`src/rtl/shift.sv`:
```
// Parameterised logical shift register with parallel load and direction select.
// Load beats shift; vacated bits are zero-filled, so WIDTH shifts drain it to 0.
module shift #(
   parameter int WIDTH = 8
) (
   input  logic             dir,
   input  logic             clk,
   input  logic             en,
   input  logic [WIDTH-1:0] a,
   output logic [WIDTH-1:0] y,
   input  logic             rst_n
);

   logic [WIDTH-1:0] q_q;
   logic [WIDTH-1:0] q_d;
   logic [WIDTH-1:0] shl;
   logic [WIDTH-1:0] shr;

   assign shl = {q_q[WIDTH-2:0], 1'b0};
   assign shr = {1'b0, q_q[WIDTH-1:1]};

   always_comb begin
      q_d = q_q;
      if (en) begin
         q_d = a;
      end else if (dir) begin
         q_d = shr;
      end else begin
         q_d = shl;
      end
   end

   always_ff @(posedge clk or negedge rst_n) begin
      if (!rst_n) begin
         q_q <= '0;
      end else begin
         q_q <= q_d;
      end
   end

   // Output straight from the register: no input-to-y combinational path.
   assign y = q_q;

endmodule

```
`config.mk`:
```
export PLATFORM = asap7
export DESIGN_NAME = shift
export DESIGN_NICKNAME = d
export VERILOG_FILES = /design/src/rtl/shift.sv
export SDC_FILE = /design/constraint.sdc
export NUM_CORES = 1
export LEC_CHECK = 0
export ABC_AREA = 1
export BUFFER_PORTS_ARGS = -buffer_cell BUFx2_ASAP7_75t_R
export CAP_MARGIN = 30
export CORE_AREA = 1.5 1.5 5.6 5.8
export CORNER = TC
export CTS_BUF_LIST = BUFx8_ASAP7_75t_R
export CTS_CLUSTER_SIZE = 24
export DETAILED_ROUTE_END_ITERATION = 6
export DIE_AREA = 0 0 7.1 7.3
export PLACE_DENSITY = 0.71
export SYNTH_ARGS = -nofsm -noshare
export SYNTH_HDL_FRONTEND = slang
export SYNTH_SLANG_ARGS = --single-unit
```
`constraint.sdc`:
```
# times in ps, capacitances in fF
create_clock -name clk -period 200 [get_ports clk]
set_clock_uncertainty 5 [all_clocks]
set_input_delay 20 -clock clk [delete_from_list [all_inputs] [get_ports clk]]
set_output_delay 20 -clock clk [all_outputs]
set_load 0.5 [all_outputs]
```
Word level (Yosys, flattened, before mapping)
Cells that the tools add are included.
{ "op_classes": {"addsub": 0, "multipliers": 0, "div_mod_pow": 0, "n_eq_ne": 0, "bitwise": 0, "shifts": 0, "muxes": 2, "n_lt_le_gt_ge": 0, "n_reduce_logical": 0} }
{ "op_table": {"columns": ["cell", "count"], "rows": [
  ["8-bit two-way mux", 2]
]} }
{ "totals": {"reg_bits": 8, "romBits": 0, "n_memories": 0, "latch_bits": 0, "ramBits": 0} }

Depth between registers and ports, before layout
Gate-level depths: netlist of the first run.
{ "logic_depth": {"depth_word": 2, "depth_mapped": 4} }

Least setup slack after synthesis of the first run
OpenSTA, ideal clock, no wires.
{ "synth_timing": {"path_type": "reg2reg", "from": "reg q_q[1], in the netlist y[1]", "to": "reg q_q[2], in the netlist y[2]", "arrival_ps": 94.0, "stages_incl_launch_ff": 4, "setup_slack_ps": 78.0, "synth_period_minus_slack_ps": 122.0, "cell_sequence": "DFFASRHQNx1 INVx1 AOI21x1 AOI21x1"} }
{ "synth_via": {"elab_chain_cells": 2} }
{ "synth_rtl": {"columns": ["element", "line_no", "text"], "rows": [
  ["start, declared", "14", "logic [WIDTH-1:0] q_q;"],
  ["start signal, assigned", "37", "q_q <= q_d;"],
  ["8-bit two-way mux", "26", "end else if (dir) begin"],
  ["8-bit two-way mux", "24", "if (en) begin"],
  ["net q_d[2]", "15", "logic [WIDTH-1:0] q_d;"]
]} }
The timed path passes the listed nets, and every way through them passes these cells.

Worst setup path in the final report of the first run
{ "layout_timing": {"from": "reg q_q[4], in the netlist y[4]", "to": "out y[4]"} }
{ "layout_lines": {"columns": ["element", "line_no", "text"], "rows": [
  ["end, declared", "10", "output logic [WIDTH-1:0] y,"]
]} }
No word-level cell between the ends.

==> flow_metrics.tcl, run 1 <==
set metrics [dict create \
    reg2reg_slack_ps 73 \
    path_max_fanout 3 \
    final_util_pct 63.9 \
    final_cell_mix "BUFx2 (28), AOI21x1 (12)" \
    cts_sinks 8 \
    largest_reg_flops 8 \
    vias 530 \
    synthXorXnorAreaFrac_pct 0 \
    fin_crit_ps 168 \
    ff_latch_area_sq_um 3.03 \
    start_kind "flop" \
    start_util_pct 43.0 \
    yosysTopAreaCell "DFFASRHQNx1" \
    cts_tree "built" \
    synthSimpleGateAreaFrac_pct 20.7 \
    dp_hpwl_um 116 \
    n_fill_cell 94 \
    cts_setup_buffers 0 \
    grt_start_max_net_pins 10 \
    nets 102 \
    syn_inst 51 \
    viasPerCell 4.49 \
    grt_overflow 0 \
    dr.first_iter.drc_count 15 \
    io_buffers 19 \
    maxSlewViolCount 0 \
    synth-seq-area-share_pct 43.0 \
    chipHeight_um 7.30 \
    synth_compound_area_share_pct 22.9 \
    fin_hold_ws_ps 3.56 \
    timing.fmax_mhz 5970 \
    antenna_cells 0 \
    power-per-cell-area_nw_per_um2 14100 \
    dr.pass1.iters 2 \
    placementRows 15 \
    timing.rr.end "y[5]" \
    syn_to_final_growth_pct 48.5 \
    synth_area_leaders "DFFASRHQNx1 (43%), AOI21x1 (20%), NAND2x1 (9.9%)" \
    grt_first_pass_wirelength_um 242 \
    synth_seq_cells 8 \
    wl_m4_um 13 \
    grt_util_all_layers_pct 3.84 \
    path_class "reg -> out" \
    clock_latency_ps 41 \
    synth.top_cell.area_share_pct 43.0 \
    io_pins 20 \
    ys_types 13 \
    wl_m3_um 64 \
    min_period_over_period_pct 83.8 \
    tns_ps 0 \
    syn_avg_cell_area_sq_um 0.138 \
    clk_pin_slew_worst_paths_ps 10 \
    reg2regPathDepth 3 \
    status "finished clean" \
    postRouteAntennaNets 0 \
    crit_arrival_ps 143 \
    final_common_cell "BUFx2" \
    slew_headroom_pct 82.9 \
    gp_congestion 0.487 \
    wl_um 139 \
    synth_comb_area_leader "compound AO/OA/AOI/OAI gates" \
    clock_path_buffers 2 \
    cap_viol_max_count 0 \
    drive_gt1_share_pct 40.9 \
    rsz0062_at_grt "no" \
    yosysWarnings 1 \
    multi_input_area_sq_um 3.08 \
    m2_length_um 53 \
    setup_viol 0 \
    cts_resized 0 \
    htreeDepth 1 \
    synth-adder-area-share_pct 0 \
    cts_root_buffer "BUFx8" \
    r2r-start "y[4]" \
    die_w_um 7.10 \
    cts_buffers 3 \
    drc_errors 0 \
    synth_area_sq_um 7.06 \
    ir_drop_mv 4.85 \
    finalHoldViolCount 0 \
    wl_per_cell_um 1.18 \
    crit_path_end_kind "primary output" \
    dieArea_sq_um 51.8 \
    cp.required_ps 175 \
    grt_pass1_vias 558 \
    core_region_area_sq_um 16.4 \
    leakagePower_uw 0.00654 \
    tightest_slew_ps 54.8 \
    hold_class "in -> async" \
]
[power breakdown]
group / leakage (uW) / total [uW] / switching [uW] / internal (uW)
Sequential: 0.00144 / 45.2 / 1.25 / 44.0
Clock: 0.000716 / 67.5 / 16.9 / 50.6
Combinational: 0.00439 / 35.2 / 19.7 / 15.4
[synthesized netlist by cell type, drive strengths merged]
| master | instances |
|---|---|
| BUF | 2 |
| AOI21 | 12 |
| DFFASRHQN | 8 |
| AND2 | 1 |
| OAI21 | 1 |
| AO21 | 1 |
| NOR2 | 7 |
| NAND2 | 8 |
| TIEHI | 1 |
| INV | 10 |
[logic make-up after synthesis]
| group | count (synthesis) |
|---|---|
| flip-flops | 8 |
| AO/OA/AOI/OAI | 14 |
| AND/OR/NAND/NOR | 16 |
| other | 1 |
| buffers and inverters | 12 |
[routing by layer]
layer  track usage, %  share of wire, %
M7                  0                 0
M6                  0                 0
M5               2.29               5.8
M4               2.76               9.4
M3               7.38                46
M2               6.58                38
[worst max path at each step]
| stage | start | endpoint | slack (ps) | depth (start not counted) |
|---|---|---|---|---|
| global placement | en | y[4] | 64 | 4 |
| detailed placement | en | y[4] | 62 | 4 |
| global route | y[4] | y[4] | 27 | 2 |
| CTS | y[4] | y[4] | 31 | 2 |
| floorplan | y[1] | y[2] | 78 | 3 |
| finish | y[4] | y[4] | 32 | 2 |
[per-stage QoR]
stage / std cells / cell area, sq um / setup slack, ps / power (uW)
6_report: 118 / 10.5 / 32.5 / 148
5_1_grt: 118 / 10.5 / 27.2 / 153
2_1_floorplan: 58 / 7.36 / 78.0 / 68.2
3_5_place_dp: 106 / 9.30 / 62.3 / 78.5
3_3_place_gp: 106 / 9.30 / 64.3 / 78.3
4_1_cts: 118 / 10.5 / 31.0 / 149
[critical path: stages (launching register included)]
cell         delay, ps
DFFASRHQNx1         55
INVx1               22
BUFx2               24
[layout make-up]
type	count	share of cell area, %
Inverter	10	4.73
Tap cell	30	8.34
Clock buffer	3	5.01
Sequential cell	8	28.9
Tie cell	8	3.34
Multi-Input combinational cell	30	29.3
Timing Repair Buffer	29	20.3
[what timing repair did]
| action | in CTS | in global routing |
|---|---|---|
| endpoints found under the hold margin | 15 | 0 |
| setup endpoints to repair | 0 | 0 |
| hold buffers | 9 | 0 |
No activity file was read; power rests on OpenSTA's default activity.
==> run 2, diff against run 1 <==
--- a/config.mk
+++ b/config.mk
@@ -14,7 +14,7 @@
 export CTS_CLUSTER_SIZE = 24
 export DETAILED_ROUTE_END_ITERATION = 6
 export DIE_AREA = 0 0 7.1 7.3
-export PLACE_DENSITY = 0.71
+export PLACE_DENSITY = 0.74
 export SYNTH_ARGS = -nofsm -noshare
 export SYNTH_HDL_FRONTEND = slang
 export SYNTH_SLANG_ARGS = --single-unit
==> constraint.sdc (replaced) <==
# times in ps, capacitances in fF
create_clock -name clk -period 150 [get_ports clk]
set_clock_uncertainty 5 [all_clocks]
set_input_delay 15 -clock clk [delete_from_list [all_inputs] [get_ports clk]]
set_output_delay 15 -clock clk [all_outputs]
set_load 0.5 [all_outputs]
==> run 2 against run 1 <==
Effect of this change:
- largest power group unchanged
- non-clock buffer count grew 10
- routed wire length up 10%
- clock-buffer cell count did not move
- flip-flop and latch count stayed put
- critical path type unchanged
- clock power increased by 35%
- register-to-register slack worse by 61 ps
==> flow_metrics.tcl, run 2 (synthesized netlist as in run 1, its figures left out) <==
set metrics [dict create \
    slew_headroom_pct 82.6 \
    grt_util_all_layers_pct 3.83 \
    cap_viol_max_count 0 \
    ff_latch_area_sq_um 3.03 \
    die_w_um 7.10 \
    p_total_uw 213 \
    reg2reg_slack_ps 12 \
    tightest_slew_ps 55.8 \
    viasPerCell 4.59 \
    grt_first_pass_wirelength_um 239 \
    crit_arrival_ps 130 \
    grt_overflow 0 \
    cts_sinks 8 \
    final_common_cell "BUFx2" \
    dieArea_sq_um 51.8 \
    dr.first_iter.drc_count 11 \
    fin_crit_ps 150 \
    io_pins 20 \
    hold_class "in -> reg" \
    start_kind "flop" \
    syn_to_final_growth_pct 63.4 \
    wl_um 153 \
    cts_buffers 3 \
    power-per-cell-area_nw_per_um2 18400 \
    cts_root_buffer "BUFx8" \
    timing.rr.end "y[5]" \
    timing.fmax_mhz 6670 \
    final-instance-count-excl-fill 128 \
    grt_pass1_vias 577 \
    whs_endpoint "y[0]" \
    grt_start_max_net_pins 10 \
    chipHeight_um 7.30 \
    path_class "reg -> out" \
    vias 587 \
    crit_path_end_kind "primary output" \
    dp_hpwl_um 121 \
    finalHoldViolCount 0 \
    start_util_pct 43.0 \
    path_max_fanout 2 \
    setup_viol 0 \
    status "finished clean" \
    htreeDepth 1 \
    multi_input_area_sq_um 3.08 \
    nets 112 \
    antenna_cells 0 \
    largest_reg_flops 8 \
    drive_gt1_share_pct 53.1 \
    holdPathStages 4 \
    reg2regPathDepth 4 \
    drc_errors 0 \
    wl_per_cell_um 1.20 \
    placementRows 15 \
    tns_ps 0 \
    dr.pass1.iters 2 \
    clock_path_buffers 2 \
    clock_latency_ps 41 \
    n_fill_cell 94 \
    final_cell_mix "BUFx2 (22), BUFx3 (17), AOI21x1 (12)" \
    io_buffers 19 \
    ir_drop_mv 4.83 \
    hp-start "a[0]" \
    rsz0062_at_grt "yes" \
    clk_pin_slew_worst_paths_ps 10 \
    postRouteAntennaNets 0 \
    cts_tree "built" \
    place_inst 106 \
    leakagePower_uw 0.00796 \
    core_region_area_sq_um 16.4 \
    cp.required_ps 130 \
    r2r-start "y[4]" \
    gp_congestion 0.470 \
    maxSlewViolCount 0 \
    min_period_over_period_pct 100 \
]
-- run 2: what timing repair did --
item | in CTS | in global routing
pin swaps | 0 | 0
setup buffers | 8 | 0
hold endpoints to repair | 15 | 0
gates resized for setup | 13 | 1
hold buffers | 11 | 0
endpoints found under the setup margin | 8 | 8
-- run 2: worst max-delay path by stage --
stage	to	slack (ps)	start	cells past startpoint
2_1_floorplan	y[2]	28	y[1]	3
3_3_place_gp	y[3]	19	dir	4
3_5_place_dp	y[5]	17	dir	4
4_1_cts	y[5]	-0.8	y[5]	2
5_1_grt	y[7]	-4	y[7]	2
6_report	y[7]	0.004	y[7]	2
-- run 2: area by class of cell --
class                   count  area share [%]
clock buffers               3            4.55
tie cells                   8            3.03
well taps                  30            7.59
flip-flops and latches      8            26.3
inverters                  10            5.06
repair buffers             39            26.8
multi-input cells          30            26.7
-- run 2: report_power, final --
group / internal [uW] / switching [uW]
sequential: 58.6 / 2.83
clock: 67.5 / 23.9
combinational: 31.0 / 28.7
total: 157 / 55.4
-- run 2: critical path: stages, from the launching register on --
cell         delay (ps)
DFFASRHQNx1          55
INVx1                15
BUFx3                19
-- run 2: metal layers --
metal | vias up | GRT usage [%] | routed length [um]
M1 | 240 | - | -
M2 | 298 | 7.64 | 59
M3 | 37 | 6.68 | 63
M4 | 12 | 1.95 | 19
M5 | 0 | 2.71 | 10
M6 | 0 | 0 | 0
M7 | - | 0 | 0
-- run 2: through the flow --
step | instance area, sq um | util, % | setup slack [ps] | hold WS [ps]
after floorplan | 7.36 | - | 28.0 | -11.2
after global placement | 9.30 | 56.7 | 19.1 | 10.6
after detailed placement | 9.30 | 56.7 | 16.8 | 11.1
after CTS | 11.5 | 70.2 | -0.757 | 5.35
after global routing | 11.5 | 70.3 | -4.04 | 6.31
final | 11.5 | 70.3 | 0.00425 | 5.74
==> run 3, diff against run 2 <==
--- a/config.mk
+++ b/config.mk
@@ -5,7 +5,7 @@
 export SDC_FILE = /design/constraint.sdc
 export NUM_CORES = 1
 export LEC_CHECK = 0
-export ABC_AREA = 1
+export ABC_AREA = 0
 export BUFFER_PORTS_ARGS = -buffer_cell BUFx2_ASAP7_75t_R
 export CAP_MARGIN = 30
 export CORE_AREA = 1.5 1.5 5.6 5.8
@@ -14,7 +14,8 @@
 export CTS_CLUSTER_SIZE = 24
 export DETAILED_ROUTE_END_ITERATION = 6
 export DIE_AREA = 0 0 7.1 7.3
-export PLACE_DENSITY = 0.74
+export PLACE_DENSITY = 0.65
+export REMOVE_ABC_BUFFERS = 1
 export SYNTH_ARGS = -nofsm -noshare
 export SYNTH_HDL_FRONTEND = slang
 export SYNTH_SLANG_ARGS = --single-unit
==> run 3 against run 2 <==
Effect of this change:
- register-to-register slack got worse by 21 ps
- the flow now finishes with violations (negative setup slack)
- highest routed layer unchanged
- largest cell class is now flip-flops and latches
- worst setup slack got worse by 18 ps
- via count down 6.5%
- cell count shrank 7.8%
- combinational power decreased by 12%
- core utilization decreased by 6.8 points
- clock power about the same
- maximum frequency is 10% lower
- synthesized cell count shrank 20%
- global-route usage shrank 0.33 points
==> flow_metrics.tcl, run 3 <==
set metrics [dict create \
    maxSlewViolCount 0 \
    setup_viol 13 \
    vias 549 \
    wl_um 141 \
    drc_errors 0 \
    syn_to_final_growth_pct 79.0 \
    synth_area_sq_um 5.82 \
    path_cells "BUFx3, INVx2, BUFx3" \
    placementRows 15 \
    dieArea_sq_um 51.8 \
    finalHoldViolCount 0 \
    largest_reg_flops 8 \
    reg2reg_slack_ps -9 \
    dr.pass1.iters 2 \
    hold_class "in -> reg" \
    crit_arrival_ps 148 \
    grt_util_all_layers_pct 3.50 \
    synthXorXnorAreaFrac_pct 0 \
    postRouteAntennaNets 0 \
    violations "negative setup slack" \
    wl_per_cell_um 1.19 \
    final_cell_mix "BUFx2 (22), BUFx3 (16), DFFASRHQNx1 (8), TIEHIx1 (8)" \
    grt_start_max_net_pins 15 \
    path_common_cell "BUFx3" \
    reg2regPathDepth 4 \
    die_w_um 7.10 \
    cpMaxStageDelayCell "DFFASRHQNx1" \
    tightest_slew_ps 58.0 \
    synth-adder-area-share_pct 0 \
    synth_seq_cells 8 \
    timing.rr.end "y[5]" \
    dp_hpwl_um 108 \
    holdPathStages 3 \
    cp.required_ps 130 \
    htreeDepth 1 \
    grt_pass1_vias 535 \
    drive_gt1_share_pct 60.2 \
    cts_sinks 8 \
    status "finished with violations" \
    yosysWarnings 1 \
    final_common_cell "BUFx2" \
    gp_congestion 0.505 \
    wl_m4_um 18 \
    synth-seq-area-share_pct 52.1 \
    whs_endpoint "y[3]" \
    power-per-cell-area_nw_per_um2 19600 \
    cts_tree "built" \
    synthSimpleGateAreaFrac_pct 10.5 \
    ys_types 12 \
    synth_area_leaders "DFFASRHQNx1 (52%), OA211x2 (12%), NAND2x1 (9.0%)" \
    clock_latency_ps 41 \
    yosysTopAreaCell "DFFASRHQNx1" \
    syn_avg_cell_area_sq_um 0.142 \
    synth_top_flop_cell "DFFASRHQNx1" \
    cts_buffers 3 \
    slew_headroom_pct 81.9 \
    slowest_delay_ps 60 \
    wl_m3_um 59 \
    final_util_pct 63.5 \
    min_period_over_period_pct 112 \
    synth_compound_area_share_pct 26.8 \
    leakagePower_uw 0.00733 \
    path_max_fanout 2 \
    crit_path_end_kind "primary output" \
    cap_viol_max_count 0 \
    r2r-start "y[6]" \
    path_class "reg -> out" \
    io_buffers 19 \
    io_pins 20 \
    chipHeight_um 7.30 \
    clk_pin_slew_worst_paths_ps 10 \
    ir_drop_mv 4.39 \
    setup_ws_ps -17.5 \
    dr.first_iter.drc_count 9 \
    netlist_top_cells_count "DFFASRHQNx1 (8), INVx1 (8), NAND2x1 (6), OA211x2 (6), AO21x1 (5)" \
    clock_path_buffers 2 \
    viasPerCell 4.65 \
    syn_inst 41 \
    rsz0062_at_grt "yes" \
    start_kind "flop" \
    nets 102 \
    hp-start "a[3]" \
    synth_comb_area_leader "compound AO/OA/AOI/OAI gates" \
    synth.top_cell.area_share_pct 52.1 \
    cts_root_buffer "BUFx8" \
    grt_first_pass_wirelength_um 220 \
    final-instance-count-excl-fill 118 \
    fin_crit_ps 168 \
    antenna_cells 0 \
    place_inst 98 \
    m2_length_um 51 \
    start_util_pct 35.5 \
    core_region_area_sq_um 16.4 \
    postSynth.asyncResetShare_pct 100 \
    timing.fmax_mhz 5970 \
    grt_overflow 0 \
]
## run 3: worst max path at each step
stage / start / slack (ps) / cells after the start / to
floorplan: y[6] / 0.3 / 3 / y[5]
global placement: y[3] / 5 / 3 / y[4]
detailed placement: y[3] / 5 / 3 / y[4]
CTS: y[6] / -18 / 3 / y[6]
global route: y[6] / -21 / 3 / y[6]
finish: y[6] / -18 / 3 / y[6]
## run 3: area by class of cell
type                       instances  area [sq um]
clock buffer                       3         0.525
fill                             100          5.99
multi-input combinational         22          2.17
timing repair buffer              38          3.00
inverter                           9         0.452
sequential                         8          3.03
tap                               30         0.875
tie                                8         0.350
## run 3: critical path, delay by kind of cell, from the launching register on
family	cells	cell delay, ps
flip-flops	1	60
buffers and inverters	3	46
## run 3: repair_timing
| item | CTS | global route |
|---|---|---|
| setup buffers | 5 | 1 |
| hold buffers | 11 | 0 |
| gates resized for setup | 10 | 0 |
| hold endpoints to repair | 16 | 0 |
| pin swaps | 3 | 0 |
| endpoints found under the setup margin | 8 | 13 |
## run 3: logic make-up after synthesis
family | count (synthesis)
AND/OR/NAND/NOR | 7
flip-flops | 8
buffers and inverters | 10
other | 1
AO/OA/AOI/OAI | 15
## run 3: through the flow
step / hold slack (ps) / total power (uW) / worst slack, ps / setup TNS, ps / area (sq um)
2_1_floorplan: -11.2 / 80.6 / 0.325 / 0 / 5.98
3_3_place_gp: 10.8 / 99.9 / 5.01 / 0 / 8.41
3_5_place_dp: 11.1 / 100 / 4.55 / 0 / 8.41
4_1_cts: 5.72 / 204 / -17.8 / -93.1 / 10.3
5_1_grt: 6.53 / 210 / -20.6 / -149 / 10.4
6_report: 5.98 / 204 / -17.5 / -101 / 10.4
## run 3: metal layers
metal	part of all wire (%)	up-vias	global-route usage [%]
M1	-	220	-
M2	36	283	6.02
M3	42	34	6.24
M4	13	12	2.76
M5	7.8	0	2.46
M6	0	0	0
M7	0	-	0
## run 3: where the power goes
part	internal (uW)	switching, uW
clock	67.5	23.6
sequential	57.4	3.33
combinational	32.4	20.1
total	157	47.0
